[src/rtl/mem_access_sequencer.sv]
// -----------------------------------------------------------------------------
// mem_access_sequencer
//
// Purpose:
//   Takes decoded memory operations from the execute stage and forms the
//   effective address. Drives a req/ack handshake toward the memory arbiter.
//   Runs the multi-word interrupt context push (INT_PUSH) as a burst of
//   PUSH_DEPTH write beats at base_sp + k.
//
// Optional feature (compile-time macro MEM_ACCESS_STACK_CHECK_EN):
//   When the macro is defined, SP-relative operations and INT_PUSH beats whose
//   address is below STACK_LIMIT are rejected. A rejected beat never issues,
//   o_fault pulses for one cycle and the block returns to IDLE.
//   When the macro is undefined, no check is made and o_fault is constant 0.
//
// Ports:
//   i_clk              system clock, rising edge
//   i_rst              synchronous active-high reset
//   i_op_valid         operation offered
//   o_op_ready         block can accept an operation (IDLE only)
//   i_op_code          0 NONE, 1 LOAD_R, 2 LOAD_SP, 3 STORE_R, 4 STORE_SP,
//                      5 INT_PUSH, 6/7 treated as NONE
//   i_imm              raw immediate (R forms use [4:0], SP forms use [7:0])
//   i_base_r           general register base
//   i_base_sp          stack pointer base
//   i_store_data       write data for STORE_R / STORE_SP
//   i_push_data        burst words, word k at [k*DATA_W +: DATA_W]
//   i_flush            aborts any operation in progress
//   o_mem_req          memory request valid
//   i_mem_ack          memory accepted the current beat
//   o_memory_control   0 IDLE, 1 READ, 2 WRITE
//   o_memory_address   beat address
//   o_mem_wdata        beat write data, 0 on reads
//   o_op_done          one-cycle pulse when the last beat is acknowledged
//   o_fault            one-cycle pulse on a rejected access
// -----------------------------------------------------------------------------
module mem_access_sequencer #(
  parameter int                 ADDR_W      = 16,
  parameter int                 DATA_W      = 16,
  parameter int                 PUSH_DEPTH  = 3,
  parameter logic [ADDR_W-1:0]  STACK_LIMIT = 16'h8000
) (
  input  logic                         i_clk,
  input  logic                         i_rst,
  input  logic                         i_op_valid,
  output logic                         o_op_ready,
  input  logic [2:0]                   i_op_code,
  input  logic [7:0]                   i_imm,
  input  logic [ADDR_W-1:0]            i_base_r,
  input  logic [ADDR_W-1:0]            i_base_sp,
  input  logic [DATA_W-1:0]            i_store_data,
  input  logic [PUSH_DEPTH*DATA_W-1:0] i_push_data,
  input  logic                         i_flush,
  output logic                         o_mem_req,
  input  logic                         i_mem_ack,
  output logic [1:0]                   o_memory_control,
  output logic [ADDR_W-1:0]            o_memory_address,
  output logic [DATA_W-1:0]            o_mem_wdata,
  output logic                         o_op_done,
  output logic                         o_fault
);

  // Beat counter covers indices 0..7, the largest legal PUSH_DEPTH.
  localparam int                CNT_W     = 3;
  localparam logic [CNT_W-1:0]  LAST_BEAT = CNT_W'(PUSH_DEPTH - 1);
  localparam logic [CNT_W-1:0]  BEAT_ONE  = {{(CNT_W-1){1'b0}}, 1'b1};
  localparam logic [ADDR_W-1:0] ADDR_ONES = {ADDR_W{1'b1}};
  localparam logic [ADDR_W-1:0] ADDR_ONE  = {{(ADDR_W-1){1'b0}}, 1'b1};

  localparam logic [2:0] OP_LOAD_R   = 3'd1;
  localparam logic [2:0] OP_LOAD_SP  = 3'd2;
  localparam logic [2:0] OP_STORE_R  = 3'd3;
  localparam logic [2:0] OP_STORE_SP = 3'd4;
  localparam logic [2:0] OP_INT_PUSH = 3'd5;

  localparam logic [1:0] CTRL_IDLE  = 2'd0;
  localparam logic [1:0] CTRL_READ  = 2'd1;
  localparam logic [1:0] CTRL_WRITE = 2'd2;

`ifdef MEM_ACCESS_STACK_CHECK_EN
  localparam logic CHECK_EN = 1'b1;
`else
  localparam logic CHECK_EN = 1'b0;
`endif

  typedef enum logic [1:0] {
    ST_IDLE   = 2'd0,
    ST_SINGLE = 2'd1,
    ST_BURST  = 2'd2
  } state_t;

  // Selects burst word k from a packed push-data vector.
  function automatic logic [DATA_W-1:0] push_word(
    input logic [PUSH_DEPTH*DATA_W-1:0] data,
    input logic [CNT_W-1:0]             idx
  );
    logic [DATA_W-1:0] word;
    word = {DATA_W{1'b0}};
    for (int i = 0; i < PUSH_DEPTH; i++) begin
      if (idx == CNT_W'(i)) begin
        word = data[i*DATA_W +: DATA_W];
      end
    end
    return word;
  endfunction

  // True when a stack-relative address must be rejected (constant 0 when the
  // check is compiled out).
  function automatic logic stack_violation(input logic [ADDR_W-1:0] addr);
    return CHECK_EN && (addr < STACK_LIMIT);
  endfunction

  // Registers
  state_t                       r_state;
  logic [CNT_W-1:0]             r_beat;
  logic [PUSH_DEPTH*DATA_W-1:0] r_push_data;
  logic                         r_mem_req;
  logic [1:0]                   r_mem_ctrl;
  logic [ADDR_W-1:0]            r_mem_addr;
  logic [DATA_W-1:0]            r_mem_wdata;
  logic                         r_op_done;
  logic                         r_fault;

  // Next-state values
  state_t                       w_state_nxt;
  logic [CNT_W-1:0]             w_beat_nxt;
  logic [PUSH_DEPTH*DATA_W-1:0] w_push_data_nxt;
  logic                         w_mem_req_nxt;
  logic [1:0]                   w_mem_ctrl_nxt;
  logic [ADDR_W-1:0]            w_mem_addr_nxt;
  logic [DATA_W-1:0]            w_mem_wdata_nxt;
  logic                         w_op_done_nxt;
  logic                         w_fault_nxt;

  // Decoded view of the offered operation
  logic                         w_dec_go;
  logic                         w_dec_sp;
  logic                         w_dec_burst;
  logic [1:0]                   w_dec_ctrl;
  logic [ADDR_W-1:0]            w_dec_addr;
  logic [DATA_W-1:0]            w_dec_wdata;

  logic [ADDR_W-1:0]            w_sext5;
  logic [ADDR_W-1:0]            w_sext8;
  logic [ADDR_W-1:0]            w_burst_addr;
  logic [CNT_W-1:0]             w_beat_inc;

  assign w_sext5      = {{(ADDR_W-5){i_imm[4]}}, i_imm[4:0]};
  assign w_sext8      = {{(ADDR_W-8){i_imm[7]}}, i_imm[7:0]};
  assign w_burst_addr = r_mem_addr + ADDR_ONE;
  assign w_beat_inc   = r_beat + BEAT_ONE;

  assign o_op_ready       = (r_state == ST_IDLE);
  assign o_mem_req        = r_mem_req;
  assign o_memory_control = r_mem_ctrl;
  assign o_memory_address = r_mem_addr;
  assign o_mem_wdata      = r_mem_wdata;
  assign o_op_done        = r_op_done;
  assign o_fault          = r_fault;

  // Decode the offered op code into first-beat address, control and data.
  always_comb begin
    w_dec_go    = 1'b0;
    w_dec_sp    = 1'b0;
    w_dec_burst = 1'b0;
    w_dec_ctrl  = CTRL_IDLE;
    w_dec_addr  = ADDR_ONES;
    w_dec_wdata = {DATA_W{1'b0}};
    case (i_op_code)
      OP_LOAD_R: begin
        w_dec_go   = 1'b1;
        w_dec_ctrl = CTRL_READ;
        w_dec_addr = i_base_r + w_sext5;
      end
      OP_LOAD_SP: begin
        w_dec_go   = 1'b1;
        w_dec_sp   = 1'b1;
        w_dec_ctrl = CTRL_READ;
        w_dec_addr = i_base_sp + w_sext8;
      end
      OP_STORE_R: begin
        w_dec_go    = 1'b1;
        w_dec_ctrl  = CTRL_WRITE;
        w_dec_addr  = i_base_r + w_sext5;
        w_dec_wdata = i_store_data;
      end
      OP_STORE_SP: begin
        w_dec_go    = 1'b1;
        w_dec_sp    = 1'b1;
        w_dec_ctrl  = CTRL_WRITE;
        w_dec_addr  = i_base_sp + w_sext8;
        w_dec_wdata = i_store_data;
      end
      OP_INT_PUSH: begin
        w_dec_go    = 1'b1;
        w_dec_sp    = 1'b1;
        w_dec_burst = 1'b1;
        w_dec_ctrl  = CTRL_WRITE;
        w_dec_addr  = i_base_sp;
        w_dec_wdata = i_push_data[DATA_W-1:0];
      end
      default: begin
        // NONE and the unused codes 6/7 are accepted as no-ops.
        w_dec_go    = 1'b0;
        w_dec_sp    = 1'b0;
        w_dec_burst = 1'b0;
        w_dec_ctrl  = CTRL_IDLE;
        w_dec_addr  = ADDR_ONES;
        w_dec_wdata = {DATA_W{1'b0}};
      end
    endcase
  end

  // Next-state and next-output logic; outputs are registered below.
  always_comb begin
    w_state_nxt     = r_state;
    w_beat_nxt      = r_beat;
    w_push_data_nxt = r_push_data;
    w_mem_req_nxt   = r_mem_req;
    w_mem_ctrl_nxt  = r_mem_ctrl;
    w_mem_addr_nxt  = r_mem_addr;
    w_mem_wdata_nxt = r_mem_wdata;
    w_op_done_nxt   = 1'b0;
    w_fault_nxt     = 1'b0;

    if (i_flush) begin
      // Flush outranks ack and a new offer: drop everything silently.
      w_state_nxt     = ST_IDLE;
      w_beat_nxt      = {CNT_W{1'b0}};
      w_mem_req_nxt   = 1'b0;
      w_mem_ctrl_nxt  = CTRL_IDLE;
      w_mem_addr_nxt  = ADDR_ONES;
      w_mem_wdata_nxt = {DATA_W{1'b0}};
    end else begin
      case (r_state)
        ST_IDLE: begin
          if (i_op_valid && w_dec_go) begin
            if (w_dec_sp && stack_violation(w_dec_addr)) begin
              w_fault_nxt = 1'b1;
            end else begin
              w_state_nxt     = w_dec_burst ? ST_BURST : ST_SINGLE;
              w_beat_nxt      = {CNT_W{1'b0}};
              w_push_data_nxt = i_push_data;
              w_mem_req_nxt   = 1'b1;
              w_mem_ctrl_nxt  = w_dec_ctrl;
              w_mem_addr_nxt  = w_dec_addr;
              w_mem_wdata_nxt = w_dec_wdata;
            end
          end else begin
            w_state_nxt = ST_IDLE;
          end
        end
        ST_SINGLE: begin
          if (r_mem_req && i_mem_ack) begin
            w_state_nxt     = ST_IDLE;
            w_mem_req_nxt   = 1'b0;
            w_mem_ctrl_nxt  = CTRL_IDLE;
            w_mem_addr_nxt  = ADDR_ONES;
            w_mem_wdata_nxt = {DATA_W{1'b0}};
            w_op_done_nxt   = 1'b1;
          end else begin
            w_state_nxt = ST_SINGLE;
          end
        end
        ST_BURST: begin
          if (r_mem_req && i_mem_ack) begin
            if (r_beat == LAST_BEAT) begin
              w_state_nxt     = ST_IDLE;
              w_beat_nxt      = {CNT_W{1'b0}};
              w_mem_req_nxt   = 1'b0;
              w_mem_ctrl_nxt  = CTRL_IDLE;
              w_mem_addr_nxt  = ADDR_ONES;
              w_mem_wdata_nxt = {DATA_W{1'b0}};
              w_op_done_nxt   = 1'b1;
            end else if (stack_violation(w_burst_addr)) begin
              // Earlier beats stay written; only the offending beat is held back.
              w_state_nxt     = ST_IDLE;
              w_beat_nxt      = {CNT_W{1'b0}};
              w_mem_req_nxt   = 1'b0;
              w_mem_ctrl_nxt  = CTRL_IDLE;
              w_mem_addr_nxt  = ADDR_ONES;
              w_mem_wdata_nxt = {DATA_W{1'b0}};
              w_fault_nxt     = 1'b1;
            end else begin
              // Next beat follows with no request bubble.
              w_beat_nxt      = w_beat_inc;
              w_mem_addr_nxt  = w_burst_addr;
              w_mem_wdata_nxt = push_word(r_push_data, w_beat_inc);
            end
          end else begin
            w_state_nxt = ST_BURST;
          end
        end
        default: begin
          w_state_nxt     = ST_IDLE;
          w_beat_nxt      = {CNT_W{1'b0}};
          w_mem_req_nxt   = 1'b0;
          w_mem_ctrl_nxt  = CTRL_IDLE;
          w_mem_addr_nxt  = ADDR_ONES;
          w_mem_wdata_nxt = {DATA_W{1'b0}};
        end
      endcase
    end
  end

  // State and output registers with synchronous reset.
  always_ff @(posedge i_clk) begin
    if (i_rst) begin
      r_state     <= ST_IDLE;
      r_beat      <= {CNT_W{1'b0}};
      r_push_data <= {(PUSH_DEPTH*DATA_W){1'b0}};
      r_mem_req   <= 1'b0;
      r_mem_ctrl  <= CTRL_IDLE;
      r_mem_addr  <= ADDR_ONES;
      r_mem_wdata <= {DATA_W{1'b0}};
      r_op_done   <= 1'b0;
      r_fault     <= 1'b0;
    end else begin
      r_state     <= w_state_nxt;
      r_beat      <= w_beat_nxt;
      r_push_data <= w_push_data_nxt;
      r_mem_req   <= w_mem_req_nxt;
      r_mem_ctrl  <= w_mem_ctrl_nxt;
      r_mem_addr  <= w_mem_addr_nxt;
      r_mem_wdata <= w_mem_wdata_nxt;
      r_op_done   <= w_op_done_nxt;
      r_fault     <= w_fault_nxt;
    end
  end

endmodule

[config.mk]
export PLATFORM = ihp-sg13g2
export DESIGN_NAME = mem_access_sequencer
export DESIGN_NICKNAME = d
export VERILOG_FILES = /design/src/rtl/mem_access_sequencer.sv
export SDC_FILE = /design/constraint.sdc
export NUM_CORES = 1
export LEC_CHECK = 0
export BUFFER_PORTS_ARGS = -buffer_cell sg13g2_buf_1
export CORE_AREA = 20 20 186 189
export CTS_BUF_LIST = sg13g2_buf_4 sg13g2_buf_8
export DETAILED_ROUTE_END_ITERATION = 10
export DIE_AREA = 0 0 206 209
export PLACE_DENSITY = 0.66
export SETUP_SLACK_MARGIN = 0.1
export SLEW_MARGIN = 20
export SYNTH_ARGS = -nofsm -noshare
export SYNTH_HDL_FRONTEND = slang
export SYNTH_SLANG_ARGS = --single-unit
[constraint.sdc]
create_clock -name i_clk -period 3.4 [get_ports i_clk]
set_clock_uncertainty 0.1 [all_clocks]
set_input_delay 0 -clock i_clk [delete_from_list [all_inputs] [get_ports i_clk]]
set_output_delay 0 -clock i_clk [all_outputs]
set_load 0.02 [all_outputs]
# --- Word level (Yosys, flattened, before mapping) ---
# Cells that the tools add are included.
totals:
  input_bits: 112
  out_inout_bits: 38
  elab_cells: 85
  ff_bits: 89
op_classes:
  mux: 41
  bitwise_logic: 2
  addsub: 4
  n_reduce_logical: 15
  eq_ne: 15
op_table:
  columns: ["cell", "n"]
  rows:
  - ["2-to-1 mux 16 bit", 11]
  - ["case mux 16 bit (3 select lines)", 3]
  - ["adder 16 bit", 2]
  - ["case mux 16 bit (2 select lines)", 1]
  - ["adder 16 x 1 -> 16 bit (second input constant)", 1]
  - ["2-to-1 mux 2 bit", 7]
  - ["== test 3 x 2 -> 1 bit (second input constant)", 4]
  - ["case mux 2 bit (3 select lines)", 2]
  - ["2-to-1 mux 1 bit", 10]
  - ["OR reduction 2 bit", 5]
  - ["2-to-1 mux 3 bit", 3]
  - ["case mux 3 bit (3 select lines)", 1]
  - ["AND reduction 3 bit", 3]
  - ["== test 3 x 1 -> 1 bit (second input constant)", 2]
  - ["== test 3 bit (second input constant)", 2]
  - ["!= test 2 bit (second input constant)", 3]
  - ["OR reduction 5 bit", 1]
  - ["case mux 2 bit (2 select lines)", 1]
  - ["AND reduction 4 bit", 1]
  - ["adder 3 x 1 -> 3 bit (second input constant)", 1]
  - ["zero test 3 bit", 1]
  - ["!= test 3 bit (second input constant)", 1]
  - ["case mux 1 bit (3 select lines)", 1]
  - ["OR reduction 3 bit", 1]
  - ["7 further kinds", 9]

# --- Logic depth before layout (Yosys ltp) ---
logic_depth:
  depth_word: 8
  mapped_depth: 13
  depth_no_buf: 9

# --- Worst setup path after synthesis ---
# OpenSTA, ideal clock, no wires.
synth_timing:
  kind: "register to register"
  startpoint: "register r_mem_addr[0], in the netlist o_memory_address[0]"
  endpoint: "register r_mem_addr[14], in the netlist o_memory_address[14]"
  path_slack_ps: 1767
  arrival_time_ps: 1412
  period_less_slack_ps: 1633
  required_ps: 3179
  path_buffers: 1
  stages_incl_launch_ff: 10
  setup_time_ps: 121
  path_cell_list: "dfrbpq_1 > buf_2 > nand3_1 > nor4_2 > nand3_1 > nor3_1 > mux2_1 > nor4_1 > o21ai_1 > nand3_1"
synth_via:
  elab_chain_len: 4
synth_rtl:
  columns: ["element", "line", "source"]
  rows:
  - ["from (decl)", "119", "logic [ADDR_W-1:0] r_mem_addr;"]
  - ["from (signal assigned)", "324", "r_mem_addr <= w_mem_addr_nxt;"]
  - ["adder 16 x 1 -> 16 bit", "150", "assign w_burst_addr = r_mem_addr + ADDR_ONE;"]
  - ["2-to-1 mux 16 bit", "267", "if (r_beat == LAST_BEAT) begin"]
  - ["2-to-1 mux 16 bit", "266", "if (r_mem_req && i_mem_ack) begin"]
  - ["case mux 16 bit (3 select lines)", "235", "case (r_state)"]
# Every way passes these cells. The select of a mux whose other input is x is not followed.
# A chain may end at the register's enable or synchronous reset.

# --- Worst setup path after layout ---
layout_timing:
  startpoint: "register r_state[1]"
  endpoint: "register r_push_data[12]"
layout_via:
  elab_chain_len: 2
layout_rtl:
  columns: ["element", "line", "source"]
  rows:
  - ["from (decl)", "114", "state_t r_state;"]
  - ["from (signal assigned)", "319", "r_state <= w_state_nxt;"]
  - ["zero test 2 bit", "235", null]
  - ["AND reduction 3 bit (no line)", null, null]
  - ["to (signal assigned)", "311", "r_push_data <= {(PUSH_DEPTH*DATA_W){1'b0}};"]
  - ["to (signal assigned)", "321", "r_push_data <= w_push_data_nxt;"]
  - ["to (decl)", "116", "logic [PUSH_DEPTH*DATA_W-1:0] r_push_data;"]
# Every way passes these cells.

==> results.md <==
* design internal power: 1.97 mW
* worst setup path class: register to register
* well-tap cell count: 0
* worst skew pair latency: 0.24 ns
* CP Cell Sequence: or2_1, inv_1, and3_1, nand2_2, nor2_2, buf_1, buf_1, nand2_1, a21oi_1, dlygate4sd3_1
* H-tree lvl count: 4
* data required time of the critical path: 3.41 ns
* fraction of synthesized area in multiplexers: 0.0345
* Worst Setup Slack, final: 1.14 ns
* Max Fclk: 443 MHz
* worst hold path class: primary input to register
* crit path time final: 2.26 ns
* leading cell type in the layout, fill and taps excluded: sg13g2_buf_1
* part of the total power dissipated in combinational logic: 0.162
* footprint of the multi-input gates: 6780 um2
* worst r2r src: r_state[1]$_SDFFE_PP0P_
* root buf cell: sg13g2_buf_8
* combinational family with the most area after synthesis: simple AND/OR/NAND/NOR gates
* largest area contributor in the netlist: sg13g2_dfrbpq_1
* number of failing hold endpoints at the final stage: 0
* total number of vias: 7280
* peak fanout along the critical path: 8
* pins over their fanout limit: 1
* failing checks: max-fanout violations
* share of the synthesized area in the top cell type: 0.360
* family of cells with the greatest summed delay on the critical path: buffers and inverters
* IO Port Bufs: 148
* FF+latch area: 4360 um2
* maximum number of pins on one net before global-route repair: 17
* proportion of total power due to net switching: 0.215
* die boundary height: 209 um
* top cells by area, synth: sg13g2_dfrbpq_1 36%, sg13g2_a21oi_1 8.4%, sg13g2_nand2_1 8.0%
* setup tns final: 0 ns
* wire length of the first global-routing pass: 50.3 mm
* number of standard cells after synthesis: 890
* launching element type of the critical path: register
* number of slew-limit violations in the final report: 0
* remaining antenna violation count: 0
* slowest stage delay, CP: 0.39 ns
* fraction of synthesized cell area in xor and xnor cells: 0.0276
* initial antenna violation count: 0
* post-cts resize count: 0
* portion of total power attributed to the clock network: 0.259
* total wirelength of the detailed-routed design: 32.6 mm
* length of the first detailed-routing pass in iterations: 4
* Die Outline Area: 43100 um2
* worst path buffer plus inverter count: 4
* Post-Place Cells: 1112
* period utilization: 0.664
* cell type of the slowest stage on the worst timing path: sg13g2_dlygate4sd3_1
* Reg2Reg Setup Slack: 1.14 ns
* clock slew at reported path FFs: 0.03 ns
* capturing point of the worst reg2reg path: r_push_data[12]$_SDFFE_PP0P_
* fraction of layout cells with a size suffix above 1: 0.0250
* Slew headroom: 0.810
* detailed-placement wirelength estimate: 25.6 mm
* Compound-Gate Fraction of Synth Area: 0.205
* number of logic stages on the critical path including buffering: 10
* count of pins on the block boundary: 150
* most frequent cell on the critical path: sg13g2_buf_1
* worst slew pin tran: 0.476 ns
* Avg Vias per Cell: 6.06
* Seq pwr share: 0.579
* status: finished, violations left
* Most used DFF post-synth: sg13g2_dfrbpq_1
* detailed-routed wire length on Metal3: 15.4 mm
* Initial Util: 0.440
* sum of routed wire segments on Metal2: 15.8 mm
* Avg Synthesized Cell Area: 13.6 um2
* register area share after synthesis: 0.360
* dpl ws: 1.46 ns
* wire length on Metal4: 1.38 mm
* worst hold slack across all endpoints: 0.0123 ns
* NumNets Final: 1309
* Core ar.: 27500 um2
* DRC Markers: 0
* unique cell type count in the Yosys netlist: 40
* GRT Residual Overflow: 0
* Critical Path End Type: register
* CTS tree: built
* Syn-to-layout area delta: 23.9%
* area share of and/or/nand/nor cells after synthesis: 0.292
* endpoint of the most critical setup path: r_push_data[12]$_SDFFE_PP0P_
* cell count of the worst reg-to-reg path: 10
* final instance count without filler cells: 1202
* number of antenna diodes: 0
* yosys warns: 1
* most used cells in the layout excluding fill and tap cells: 213 x sg13g2_buf_1, 134 x sg13g2_nand2_1, 112 x sg13g2_a21oi_1, 89 x sg13g2_dfrbpq_1, 89 x sg13g2_tiehi
* Max Cap Violations: 0
* total CTS buffers: 17
* post-synthesis instance area: 12100 um2
* leakage: 847 nW
* CTS Sinks: 89
* worst-case clock buffer depth: 2
* Setup Viol. Count Final: 0
* routability congestion estimate from global placement: 0.544
* critical path data arrival time: 2.27 ns
* first-iteration detailed-routing DRC count: 473
* Critical Path Start: r_state[1]$_SDFFE_PP0P_
* filler instances: 1608
* total chip power: 2.52 mW
* Power Dens Cells: 168 nW/um2
* flip-flop and latch count after synthesis: 89
* vias in the first global route: 7453
* DR WL/cell: 27.1 um
* number of cell rows: 44
* unrepaired setup endpoints after global routing: no
* net switching power: 0.541 mW
* x dimension of the die: 206 um
* Max VDD drop: 2.55 mV
* GRT Overall Usage: 0.102
state kept, by name, indices dropped and copies added (netlist names):
signal,flops
o_mem_req,1
r_state,2
o_memory_address,16
r_push_data,48
o_op_done,1
r_beat,3
o_mem_wdata,16
o_memory_control,2
power groups by stage:
stage                     clock (mW)  sequential [mW]  combinational, mW
after floorplan                    0             1.47              0.244
after global placement             0             1.47              0.351
after detailed placement           0             1.47              0.351
after CTS                      0.665             1.46              0.398
after global routing           0.705             1.46              0.450
final                          0.652             1.46              0.407
worst min path at each step:
stage                           startpoint                               end  slack [ns]  depth (start not counted)
after global placement     i_push_data[23]      r_push_data[23]$_SDFFE_PP0P_        0.07                          3
after global routing          i_base_sp[7]  o_memory_address[7]$_SDFFE_PP1P_        0.02                          3
after CTS                     i_base_sp[7]  o_memory_address[7]$_SDFFE_PP1P_       0.006                          3
after floorplan             i_push_data[0]       r_push_data[0]$_SDFFE_PP0P_       0.006                          2
final                     i_store_data[15]      o_mem_wdata[15]$_SDFFE_PP0P_        0.01                          5
after detailed placement   i_push_data[33]      r_push_data[33]$_SDFFE_PP0P_        0.07                          3
stage by stage:
stage          cell area (um2)   util
5_1_grt                  15000  0.545
4_1_cts                  15000  0.545
3_3_place_gp             13500  0.490
3_5_place_dp             13500  0.490
2_1_floorplan            12700      -
6_report                 15000  0.545
logic make-up after synthesis:
family	Yosys count
flops	89
simple gates	398
other cells	2
xor+xnor	23
buf+inv	106
mux	23
compound gates	249
area by class of cell:
class / count / share of cell area
multi-input cells: 693 / 0.452
flip-flops and latches: 89 / 0.290
repair buffers: 279 / 0.175
tie cells: 90 / 0.0435
clock buffers: 17 / 0.0267
inverters: 27 / 0.0103
clock inverters: 7 / 0.00254
metal layers:
metal   track usage  part of all wire
Metal5            0                 0
Metal4      0.00163             0.042
Metal3        0.168              0.47
Metal2        0.244              0.48
synth_stat cells (all sizes together) (6+ instances only):
library cell	count
and3	18
or4	6
a21o	14
mux2	23
nand3	31
nand2b	18
and4	7
and2	28
a221oi	16
buf	79
dfrbpq	89
a21oi	113
xnor2	20
nor2	67
inv	27
nor3	22
nand2	136
nor4	17
nand4	18
nor2b	8
o21ai	59
a22oi	47
or2	12
nand3b	6
repair_timing:
| action | in CTS | in global routing |
|---|---|---|
| setup buffers | 0 | 0 |
| hold endpoints to repair | 62 | 0 |
| hold buffers | 66 | 0 |
worst min-delay path: cells and delay by family:
kind	cells	cell delay, ns
buffers and inverters	1	0.05
and+or+nand+nor	1	0.04
AOI/OAI and AO/OA	3	0.19
(Power assumes the default switching activity.)
